## config.mk

```make
export PLATFORM = ihp-sg13g2
export DESIGN_NAME = program_loader
export DESIGN_NICKNAME = d
export VERILOG_FILES = /design/src/rtl/program_loader_pkg.sv /design/src/rtl/program_loader_counter.sv /design/src/rtl/program_loader.sv
export SDC_FILE = /design/constraint.sdc
export NUM_CORES = 1
export LEC_CHECK = 0
export BUFFER_PORTS_ARGS = -buffer_cell sg13g2_buf_2
export CAP_MARGIN = 5
export CELL_PAD_IN_SITES_DETAIL_PLACEMENT = 1
export CELL_PAD_IN_SITES_GLOBAL_PLACEMENT = 1
export CORE_UTILIZATION = 45
export CTS_BUF_LIST = sg13g2_buf_8
export CTS_CLUSTER_SIZE = 4
export DETAILED_ROUTE_END_ITERATION = 7
export PLACE_DENSITY = 0.95
export SLEW_MARGIN = 10
export SYNTH_ARGS = -nofsm -noshare
export SYNTH_HDL_FRONTEND = slang
export SYNTH_SLANG_ARGS = --single-unit
```

## constraint.sdc

```tcl
create_clock -name clk -period 2.78 [get_ports clk]
set_input_delay 0 -clock clk [delete_from_list [all_inputs] [get_ports clk]]
set_output_delay 0 -clock clk [all_outputs]
set_load 0.005 [all_outputs]
```

## src/rtl/program_loader_pkg.sv

```systemverilog
// Shared definitions for the program loader and the fetch path.
// Holds the address/nibble widths, FSM state encodings and program byte field positions.
package program_loader_pkg;

  localparam int DEF_ADDR_W = 12;
  localparam int DEF_NIB_W  = 4;

  localparam logic [2:0] ST_IDLE  = 3'd0;
  localparam logic [2:0] ST_HI    = 3'd1;
  localparam logic [2:0] ST_LO    = 3'd2;
  localparam logic [2:0] ST_WRITE = 3'd3;
  localparam logic [2:0] ST_DONE  = 3'd4;

  // Program byte layout: instruction in the upper nibble, operand in the lower.
  localparam int INSTR_LSB = 4;
  localparam int OPER_LSB  = 0;

endpackage

```

## src/rtl/program_loader_counter.sv

```systemverilog
// Loadable, enabled, wrapping up-counter; the same kind of counter as the fetch PC.
// Load has priority over increment; the count wraps modulo 2^W.
module counter_load12
  import program_loader_pkg::*;
#(
  parameter int W = DEF_ADDR_W
) (
  input  logic         clk,
  input  logic         reset,
  input  logic         load,
  input  logic [W-1:0] load_val,
  input  logic         en,
  output logic [W-1:0] q
);

  always_ff @(posedge clk or negedge reset) begin
    if (!reset) begin
      q <= '0;
    end else if (load) begin
      q <= load_val;
    end else if (en) begin
      q <= q + 1'b1;
    end
  end

endmodule

```

## src/rtl/program_loader.sv

```systemverilog
// Packs an instruction/operand nibble stream into program bytes and writes them
// to program RAM at auto-incrementing addresses; busy holds off instruction fetch.
module program_loader
  import program_loader_pkg::*;
#(
  parameter int ADDR_W = DEF_ADDR_W,
  parameter int NIB_W  = DEF_NIB_W
) (
  input  logic                clk,
  input  logic                reset,
  input  logic                start,
  input  logic                abort,
  input  logic [ADDR_W-1:0]   base_addr,
  input  logic [ADDR_W-1:0]   length,
  input  logic                nib_valid,
  input  logic [NIB_W-1:0]    nib_data,
  output logic                nib_ready,
  output logic                mem_we,
  output logic [ADDR_W-1:0]   mem_addr,
  output logic [2*NIB_W-1:0]  mem_wdata,
  output logic                busy,
  output logic                done,
  output logic [ADDR_W-1:0]   byte_count
);

  logic [2:0]        state;
  logic [2:0]        state_nx;
  logic [ADDR_W-1:0] addr;
  logic [ADDR_W-1:0] remaining;
  logic [ADDR_W-1:0] byte_cnt;
  logic [NIB_W-1:0]  hi;
  logic [NIB_W-1:0]  lo;
  logic              start_ok;
  logic              take_hi;
  logic              take_lo;
  logic              in_write;

  assign start_ok = (state == ST_IDLE) && start;
  // Abort beats a simultaneous handshake, so the nibble is never captured.
  assign take_hi  = (state == ST_HI) && nib_valid && !abort;
  assign take_lo  = (state == ST_LO) && nib_valid && !abort;
  assign in_write = (state == ST_WRITE);

  always_comb begin
    state_nx = state;
    case (state)
      ST_IDLE:  if (start) state_nx = (length == '0) ? ST_DONE : ST_HI;
      ST_HI:    if (abort) state_nx = ST_IDLE;
                else if (nib_valid) state_nx = ST_LO;
      ST_LO:    if (abort) state_nx = ST_IDLE;
                else if (nib_valid) state_nx = ST_WRITE;
      ST_WRITE: if (abort) state_nx = ST_IDLE;
                else state_nx = (remaining == ADDR_W'(1)) ? ST_DONE : ST_HI;
      ST_DONE:  state_nx = ST_IDLE;
      default:  state_nx = ST_IDLE;
    endcase
  end

  always_ff @(posedge clk or negedge reset) begin
    if (!reset) begin
      state <= ST_IDLE;
    end else begin
      state <= state_nx;
    end
  end

  always_ff @(posedge clk or negedge reset) begin
    if (!reset) begin
      remaining <= '0;
      byte_cnt  <= '0;
      hi        <= '0;
      lo        <= '0;
    end else begin
      if (start_ok) begin
        remaining <= length;
        byte_cnt  <= '0;
      end
      if (take_hi) hi <= nib_data;
      else if ((state == ST_HI) && abort) hi <= '0;
      if (take_lo) lo <= nib_data;
      if (in_write) begin
        remaining <= remaining - 1'b1;
        byte_cnt  <= byte_cnt + 1'b1;
      end
    end
  end

  counter_load12 #(.W(ADDR_W)) u_addr (
    .clk      (clk),
    .reset    (reset),
    .load     (start_ok),
    .load_val (base_addr),
    .en       (in_write),
    .q        (addr)
  );

  // Moore outputs; address and data are driven only while the strobe is high.
  assign nib_ready  = (state == ST_HI) || (state == ST_LO);
  assign mem_we     = in_write;
  assign mem_addr   = in_write ? addr : '0;
  assign mem_wdata  = in_write ? {hi, lo} : '0;
  assign busy       = (state != ST_IDLE);
  assign done       = (state == ST_DONE);
  assign byte_count = byte_cnt;

endmodule
```

==> results_dict.tcl, run 1 <==
set metrics [dict create \
    yosysSeqAreaShare 0.471 \
    gp_congestion 0.513 \
    final_util 0.550 \
    postCtsSetupRepairBufs 0 \
    p_switching_mw 0.657 \
    nWellTaps 0 \
    powerDensity_nw_per_um2 407 \
    p_seq_frac 0.588 \
    final.period_utilization 0.569 \
    vias 2709 \
    drc 0 \
    hpwlAfterDp_mm 9.17 \
    status "finished, final reports clean" \
    final_common_cell "buf_2" \
    antenna_found_initial 0 \
    hold_path_class "input port to flip-flop" \
    path_class "flip-flop to flip-flop" \
    core_sq_um 10600 \
    cts_made_buffers 9 \
    synth_cell_types 27 \
    synth_area_sq_um 4890 \
    nets 457 \
    switching_share 0.277 \
    layout_min_cycle_time_ns 1.58 \
    antenna_left 0 \
    rows 27 \
    initial_core_util 0.462 \
    ys_ff_latch 47 \
    crit_required_ns 2.84 \
    place.port_buffers 68 \
    finalMaxSlewViolations 0 \
    grt_pass1_vias 2826 \
    yosysWarnings 1 \
    synthCells 333 \
    setup_viol 0 \
    max_cap_viol_count 0 \
    end_kind "flip-flop" \
    synth_nets 366 \
    die_w_microns 139 \
    critPathArrivalTime_ns 1.64 \
    intPower_mw 1.71 \
    critPathMaxFanout 8 \
    wl_per_cell_microns 27.4 \
    ios 69 \
    overflow 0 \
    rsz0062_at_grt "false" \
    n_fill_cell 767 \
    slew-limit-headroom 0.843 \
    htree_num_levels 3 \
    synth_top_cells_by_area "dfrbpq_1, o21ai_1, a21oi_1" \
    grt_pass1_wl_mm 18.5 \
    cts_sinks 47 \
    cts_buffer_depth 2 \
    finalPower_mw 2.37 \
    p_comb_frac 0.239 \
    rr_startpoint "state[0]$_DFFE_PN0P_" \
    vias_per_cell 6.40 \
    yosysTopAreaCell "dfrbpq_1" \
    drtIter0Drc 237 \
    crit_start "state[0]$_DFFE_PN0P_" \
    hold_viol_final 0 \
    drv_fanout 0 \
    pwr-share-clk 0.172 \
    die_y_microns 139 \
    worstHoldStart "length[5]" \
    clkTransAtPathRegs_ns 0.03 \
    first_pass_iters 4 \
    p_leak_nw 281 \
    fmax_mhz 632 \
    clkLatencyLatePin_ns 0.17 \
    tightest_slew_ns 0.394 \
    routed_wl_mm 11.6 \
    synth_area_per_cell_sq_um 14.7 \
    die-area_sq_um 19400 \
    synth_top_area_frac 0.471 \
    syn2layout_area_growth_pct 18.9 \
    crit_path_start_kind "flip-flop" \
    tritoncts "built" \
    fin_skew_ns 0.00203 \
    cts-root-buf "buf_8" \
    diodes 0 \
    track_usage 0.0834 \
    final.setup.tns_ns 0 \
    drive_gt1_frac 0.189 \
    final_cell_mix "buf_2, dfrbpq_1, o21ai_1" \
    ir_drop_mv 3.63 \
    grt_start_max_net_pins 9 \
]
Yosys cell counts (all sizes together):
cell type  count
and3           3
nand2b         9
nor4           5
o21ai         38
inv           24
a21oi         29
nand2         29
a221oi         7
or4            1
dfrbpq        47
mux2           4
a22oi         11
a21o          12
buf           15
xor2           3
nand3b         3
nand4          2
nor3          14
or3            1
nor2          34
and2          19
nor2b          4
or2            1
nand3         18
power by group through the flow:
| stage | registers [mW] | clock network [mW] | logic, mW |
|---|---|---|---|
| 2_1_floorplan | 1.35 | 0 | 0.373 |
| 3_3_place_gp | 1.39 | 0 | 0.528 |
| 3_5_place_dp | 1.40 | 0 | 0.561 |
| 4_1_cts | 1.39 | 0.413 | 0.569 |
| 5_1_grt | 1.42 | 0.437 | 0.638 |
| 6_report | 1.39 | 0.408 | 0.567 |
worst paths after layout:
path / depth (start not counted) / slack (ns) / end
hold / removal: 3 / 0.01 / remaining[5]$_DFFE_PN0P_
min in group asynchronous: 1 / 0.06 / byte_count[5]$_DFFE_PN0P_
setup reg to reg: 8 / 1.20 / byte_count[11]$_DFFE_PN0P_
hold reg to reg: 1 / 0.32 / byte_count[5]$_DFFE_PN0P_
max in group asynchronous: 3 / 2.18 / hi[1]$_DFFE_PN0P_
setup / recovery: 8 / 1.20 / byte_count[11]$_DFFE_PN0P_
cells by family (layout without fill, tap and decap cells):
logic type             count (synthesis)  in the layout  synth area share
XOR/XNOR                               3              3           0.00890
AO/OA/AOI/OAI                         97             97             0.201
multiplexers                           4              4            0.0148
flip-flops                            47             47             0.471
buffers and inverters                 39            129            0.0504
AND/OR/NAND/NOR                      143            143             0.254
repair_timing:
| action | in CTS | in global routing |
|---|---|---|
| hold buffers | 1 | 0 |
| hold endpoints to repair | 1 | 0 |
| resized for setup | 0 | 0 |
sequential cells by signal, summed over array words and instances, names as in the netlist:
register    cells
remaining      12
byte_count     12
lo              4
u_addr.q       12
state           3
hi              4
critical path: stages (launching register included):
cell and delay (ns):
dfrbpq_1 0.24, nor3_2 0.18, inv_1 0.11, nor2_1 0.26
nor2_2 0.11, buf_1 0.17, buf_1 0.16, a21o_1 0.13
a21o_1 0.11
cell type report:
type	instances	area (sq um)	area share
Clock buffer	9	212	0.0365
Clock inverter	1	5.44	0.000936
Inverter	24	131	0.0225
Multi-Input combinational cell	247	2340	0.403
Sequential cell	47	2300	0.396
Timing Repair Buffer	95	822	0.141
per-layer routing:
layer | vias to the layer above | wire length (microns) | global-route usage
Metal5 | - | 0 | 0
Metal1 | 1381 | - | -
Metal2 | 1269 | 6440 | 0.226
Metal4 | 0 | 310 | 0
Metal3 | 59 | 4840 | 0.121
stage by stage:
stage          instances  instance area, sq um  hold WS, ns  setup WS [ns]
2_1_floorplan        333                  4890       0.0956           1.61
3_3_place_gp         412                  5580        0.172           1.32
3_5_place_dp         412                  5580        0.184           1.18
4_1_cts              423                  5820      0.00666           1.20
5_1_grt              423                  5820      0.00862           1.04
6_report             423                  5820       0.0144           1.20
Note: power is estimated with default switching activity, not from simulation.
==> run 2: changes to the inputs <==
--- a/config.mk
+++ b/config.mk
@@ -9,11 +9,11 @@
 export CAP_MARGIN = 5
 export CELL_PAD_IN_SITES_DETAIL_PLACEMENT = 1
 export CELL_PAD_IN_SITES_GLOBAL_PLACEMENT = 1
-export CORE_UTILIZATION = 45
+export CORE_UTILIZATION = 39
 export CTS_BUF_LIST = sg13g2_buf_8
 export CTS_CLUSTER_SIZE = 4
 export DETAILED_ROUTE_END_ITERATION = 7
-export PLACE_DENSITY = 0.95
+export PLACE_DENSITY = 0.88
 export SLEW_MARGIN = 10
 export SYNTH_ARGS = -nofsm -noshare
 export SYNTH_HDL_FRONTEND = slang
==> constraint.sdc (replaced) <==
create_clock -name clk -period 1.45 [get_ports clk]
set_input_delay 0 -clock clk [delete_from_list [all_inputs] [get_ports clk]]
set_output_delay 0 -clock clk [all_outputs]
set_load 0.005 [all_outputs]
==> run 2 against run 1 <==
Compared with the run above:
- die area rose by 11%
- hold slack improved by 0.0052 ns
- power is 93% higher
- sequential power rose by 93%
- maximum frequency rose by 23%
- global-route usage down 0.82 points
- cell count rose by 2.6%
- largest cell class unchanged
- highest routed layer unchanged
==> results_dict.tcl, run 2 (same netlist as run 1, synthesis figures left out) <==
set metrics [dict create \
    max_cap_viol_count 0 \
    fin_area_sq_um 5920 \
    path_cells "nor3_2 -> inv_1 -> o21ai_1 -> buf_1 -> buf_1 -> o21ai_1 -> a21oi_1" \
    drc 0 \
    nWellTaps 0 \
    htree_num_levels 3 \
    initial_core_util 0.401 \
    track_usage 0.0752 \
    final_common_cell "buf_2" \
    tritoncts "built" \
    antenna_found_initial 0 \
    grt_pass1_wl_mm 18.5 \
    syn2layout_area_growth_pct 21.0 \
    ir_drop_mv 9.14 \
    critPathArrivalTime_ns 1.33 \
    status "finished, final reports clean" \
    drv_fanout 0 \
    first_pass_iters 4 \
    layout_min_cycle_time_ns 1.28 \
    holdWs_ns 0.0196 \
    crit_required_ns 1.50 \
    nets 468 \
    wl_per_cell_microns 27.2 \
    n_fill_cell 903 \
    drive_gt1_frac 0.196 \
    die-area_sq_um 21600 \
    dpl_cell_area_sq_um 5650 \
    slew-limit-headroom 0.886 \
    hpwlAfterDp_mm 9.58 \
    drt-metal2-wl_mm 6.72 \
    dp_slack_ns 0.0857 \
    antenna_left 0 \
    routed_wl_mm 11.8 \
    ios 69 \
    vias 2706 \
    hold_viol_final 0 \
    cts_made_buffers 9 \
    vias_per_cell 6.24 \
    critPathMaxFanout 8 \
    die_w_microns 147 \
    fin_skew_ns 0.00210 \
    max_stage_delay_ns 0.24 \
    crit_path_start_kind "flip-flop" \
    hold_path_class "input port to flip-flop" \
    drtIter0Drc 195 \
    critPathSlowestCell "dfrbpq_1" \
    cts_buffer_depth 2 \
    dr_wl_metal4_microns 235 \
    final.period_utilization 0.884 \
    diodes 0 \
    cts_sinks 47 \
    finalWorstSetupSlack_ns 0.168 \
    cts-root-buf "buf_8" \
    powerDensity_nw_per_um2 771 \
    path_class "flip-flop to flip-flop" \
    metal3_length_mm 4.84 \
    clkTransAtPathRegs_ns 0.03 \
    p_leak_nw 374 \
    place.port_buffers 68 \
    setup_viol 0 \
    core_sq_um 12200 \
    grt_pass1_vias 2848 \
    rows 29 \
    fmax_mhz 780 \
    crit_family "buffers and inverters" \
    gp_congestion 0.501 \
    grt_start_max_net_pins 9 \
    finalMaxSlewViolations 0 \
    rsz0062_at_grt "false" \
    overflow 0 \
    die_y_microns 147 \
    tightest_slew_ns 0.286 \
    clkLatencyLatePin_ns 0.17 \
    worst-path-buf-inv 3 \
    end_kind "flip-flop" \
    final.setup.tns_ns 0 \
    final_cell_mix "buf_2, dfrbpq_1, o21ai_1" \
]
## run 2: cell count changes in the layout (fill, tap and decap cells not counted), sizes merged
cell  change
buf      +11
## run 2: worst reg2reg max path: cells and delay by family (launching register included)
kind            cells  stage delay (ns)
buf+inv             3             0.46
flops               1             0.24
compound gates      3             0.28
simple gates        1             0.17
## run 2: layer usage
layer   up-vias  share of wire  GRT usage
Metal5        -              0          0
Metal4        0          0.020          0
Metal3       50           0.41      0.110
Metal2     1255           0.57      0.201
Metal1     1401              -          -
## run 2: report_power, final
| part | switching [mW] | internal [mW] | total (mW) |
|---|---|---|---|
| sequential | 0.305 | 2.37 | 2.68 |
| combinational | 0.634 | 0.477 | 1.11 |
| clock | 0.316 | 0.458 | 0.775 |
## run 2: stage by stage
step / util / std cells / power [mW]
6_report: 0.485 / 434 / 4.56
3_3_place_gp: 0.463 / 420 / 3.70
3_5_place_dp: 0.463 / 420 / 3.78
2_1_floorplan: - / 333 / 3.31
4_1_cts: 0.482 / 431 / 4.57
5_1_grt: 0.485 / 434 / 4.82
## run 2: worst paths after layout
check,startpoint,slack (ns),to,cells after the start
worst max-delay path,state[0]$_DFFE_PN0P_,0.17,remaining[2]$_DFFE_PN0P_,7
worst min-delay path,length[6],0.02,remaining[6]$_DFFE_PN0P_,3
worst max register to register,state[0]$_DFFE_PN0P_,0.17,remaining[2]$_DFFE_PN0P_,7
worst min register to register,remaining[11]$_DFFE_PN0P_,0.31,remaining[11]$_DFFE_PN0P_,2
max in group asynchronous,reset,0.87,hi[1]$_DFFE_PN0P_,3
min in group asynchronous,reset,0.06,u_addr.q[11]$_DFFE_PN0P_,1
## run 2: final cells by class
cell class / count / area [sq um] / share of cell area
Timing Repair Buffer: 106 / 918 / 0.155
Clock buffer: 9 / 212 / 0.0359
Clock inverter: 1 / 5.44 / 0.000920
Sequential cell: 47 / 2300 / 0.389
Multi-Input combinational cell: 247 / 2350 / 0.397
Inverter: 24 / 132 / 0.0224
## run 2: timing repair
action | CTS | global route
setup buffers | 0 | 3
hold endpoints to repair | 1 | 0
hold buffers | 1 | 0
gates resized for setup | 1 | 1
endpoints found under the setup margin | 7 | 14
pin swaps | 0 | 1
==> run 3: changes to the inputs <==
--- a/config.mk
+++ b/config.mk
@@ -13,6 +13,7 @@
 export CTS_BUF_LIST = sg13g2_buf_8
 export CTS_CLUSTER_SIZE = 4
 export DETAILED_ROUTE_END_ITERATION = 7
+export MAX_ROUTING_LAYER = Metal4
 export PLACE_DENSITY = 0.88
 export SLEW_MARGIN = 10
 export SYNTH_ARGS = -nofsm -noshare
==> run 3 against run 2 <==
Compared with the run above:
- sequential power about the same
- sequential share of layout area is the same
- hold slack got worse by 0.00075 ns
- core utilization did not move
- power up 0.11%
- critical path depth is the same
- via count rose by 0.30%
- combinational power about the same
- die area is the same
- design area unchanged
- clock-buffer cell count unchanged
- critical path type unchanged
- largest power group unchanged
==> results_dict.tcl, run 3 (same netlist as run 1, synthesis figures left out) <==
set metrics [dict create \
    hold_path_class "input port to flip-flop" \
    drc 0 \
    intPower_mw 3.31 \
    layout_min_cycle_time_ns 1.28 \
    overflow 0 \
    die_y_microns 147 \
    critPathSlowestCell "dfrbpq_1" \
    cts_made_buffers 9 \
    status "finished, final reports clean" \
    vias_per_cell 6.25 \
    endpoint "u_addr.q[3]$_DFFE_PN0P_" \
    wl_per_cell_microns 27.2 \
    metal3_length_mm 4.82 \
    rr_startpoint "state[0]$_DFFE_PN0P_" \
    drive_gt1_frac 0.196 \
    diodes 0 \
    crit_path_start_kind "flip-flop" \
    gp_congestion 0.620 \
    crit_required_ns 1.50 \
    fmax_mhz 781 \
    hold_viol_final 0 \
    fin_skew_ns 0.00257 \
    finalMaxSlewViolations 0 \
    tightest_slew_ns 0.303 \
    antenna_left 0 \
    reg2reg_depth 7 \
    core_sq_um 12200 \
    die_w_microns 147 \
    ir_drop_mv 9.20 \
    p_comb_frac 0.244 \
    fin_area_sq_um 5920 \
    crit_family "buffers and inverters" \
    worst-path-buf-inv 3 \
    vias 2714 \
    crit_start "state[0]$_DFFE_PN0P_" \
    final.period_utilization 0.883 \
    final_common_cell "buf_2" \
    grt_pass1_vias 2870 \
    nets 468 \
    path_cells "nor3_2 -> inv_1 -> o21ai_1 -> buf_1 -> o21ai_1 -> a221oi_1 -> inv_1" \
    clkTransAtPathRegs_ns 0.03 \
    dpl_cell_area_sq_um 5650 \
    max_cap_viol_count 0 \
    critPathArrivalTime_ns 1.33 \
    setup_viol 0 \
    end_kind "flip-flop" \
    p_seq_frac 0.586 \
    rrSetupSlack_ns 0.17 \
    cts_sinks 47 \
    hpwlAfterDp_mm 9.58 \
    ios 69 \
    track_usage 0.104 \
    critPathMaxFanout 8 \
    drt-metal2-wl_mm 6.79 \
    powerDensity_nw_per_um2 772 \
    rows 29 \
    initial_core_util 0.401 \
    slew-limit-headroom 0.879 \
    rsz0062_at_grt "false" \
    tritoncts "built" \
    drv_fanout 0 \
    dp_slack_ns 0.0857 \
    cts-root-buf "buf_8" \
    routed_wl_mm 11.8 \
    grt_pass1_wl_mm 18.5 \
    p_switching_mw 1.26 \
    htree_num_levels 3 \
    first_pass_iters 4 \
    timing.rr.end "u_addr.q[3]$_DFFE_PN0P_" \
    grt_start_max_net_pins 9 \
    max_stage_delay_ns 0.24 \
    p_leak_nw 374 \
    clkLatencyLatePin_ns 0.17 \
    antenna_found_initial 0 \
    nWellTaps 0 \
    critical_path_depth 7 \
    dr_wl_metal4_microns 193 \
    place.port_buffers 68 \
    final.setup.tns_ns 0 \
    cts_buffer_depth 2 \
    die-area_sq_um 21600 \
    pwr-share-clk 0.170 \
    drtIter0Drc 161 \
    finalWorstSetupSlack_ns 0.170 \
    syn2layout_area_growth_pct 21.0 \
    final_cell_mix "buf_2, dfrbpq_1, o21ai_1" \
    switching_share 0.276 \
    path_class "flip-flop to flip-flop" \
    finalPower_mw 4.57 \
]
-- run 3: cell counts in the layout (fill, tap and decap cells not counted) --
No cell type changed its count.
-- run 3: timing repair --
| item | 4_1_cts | 5_1_grt |
|---|---|---|
| hold endpoints to repair | 1 | 0 |
| setup buffers | 0 | 3 |
| pin swaps | 0 | 1 |
| resized for setup | 1 | 1 |
| setup endpoints to repair | 7 | 14 |
| hold buffers | 1 | 0 |
-- run 3: power by group through the flow --
stage          sequential [mW]  combinational (mW)  clock, mW
2_1_floorplan             2.59               0.715          0
3_3_place_gp              2.66                1.04          0
3_5_place_dp              2.69                1.10          0
4_1_cts                   2.67                1.11      0.792
5_1_grt                   2.73                1.25      0.842
6_report                  2.68                1.11      0.775
-- run 3: final cells by class --
cell class / count / area (sq um)
clock buffer: 9 / 212
clock inverter: 1 / 5.44
fill: 903 / 6290
inverter: 24 / 132
multi-input combinational: 247 / 2350
sequential: 47 / 2300
timing repair buffer: 106 / 918
-- run 3: tightest hold or removal path, cell delays in order --
cell      delay, ns
buf_2          0.06
inv_1          0.03
a221oi_1       0.06
-- run 3: metal layers --
metal | part of all wire | up-vias | global-route usage
Metal2 | 0.58 | 1257 | 0.201
Metal4 | 0.016 | 0 | 0
Metal1 | - | 1400 | -
Metal3 | 0.41 | 57 | 0.110
Metal5 | 0 | - | -
-- run 3: worst min-delay path by stage --
stage                           endpoint  slack (ns)         start  cells past startpoint
6_report        remaining[6]$_DFFE_PN0P_        0.02     length[6]                      3
5_1_grt         remaining[6]$_DFFE_PN0P_        0.01     length[6]                      3
4_1_cts         remaining[6]$_DFFE_PN0P_       0.002     length[6]                      3
3_5_place_dp     u_addr.q[0]$_DFFE_PN0P_        0.17  base_addr[0]                      3
3_3_place_gp     u_addr.q[0]$_DFFE_PN0P_        0.17  base_addr[0]                      3
2_1_floorplan  byte_count[0]$_DFFE_PN0P_         0.1         reset                      0
-- run 3: per-stage QoR --
| stage | util | std cells | hold WS [ns] |
|---|---|---|---|
| floorplan | - | 333 | 0.0956 |
| global placement | 0.463 | 420 | 0.173 |
| detailed placement | 0.463 | 420 | 0.172 |
| CTS | 0.482 | 431 | 0.00203 |
| global route | 0.485 | 434 | 0.0115 |
| finish | 0.485 | 434 | 0.0189 |
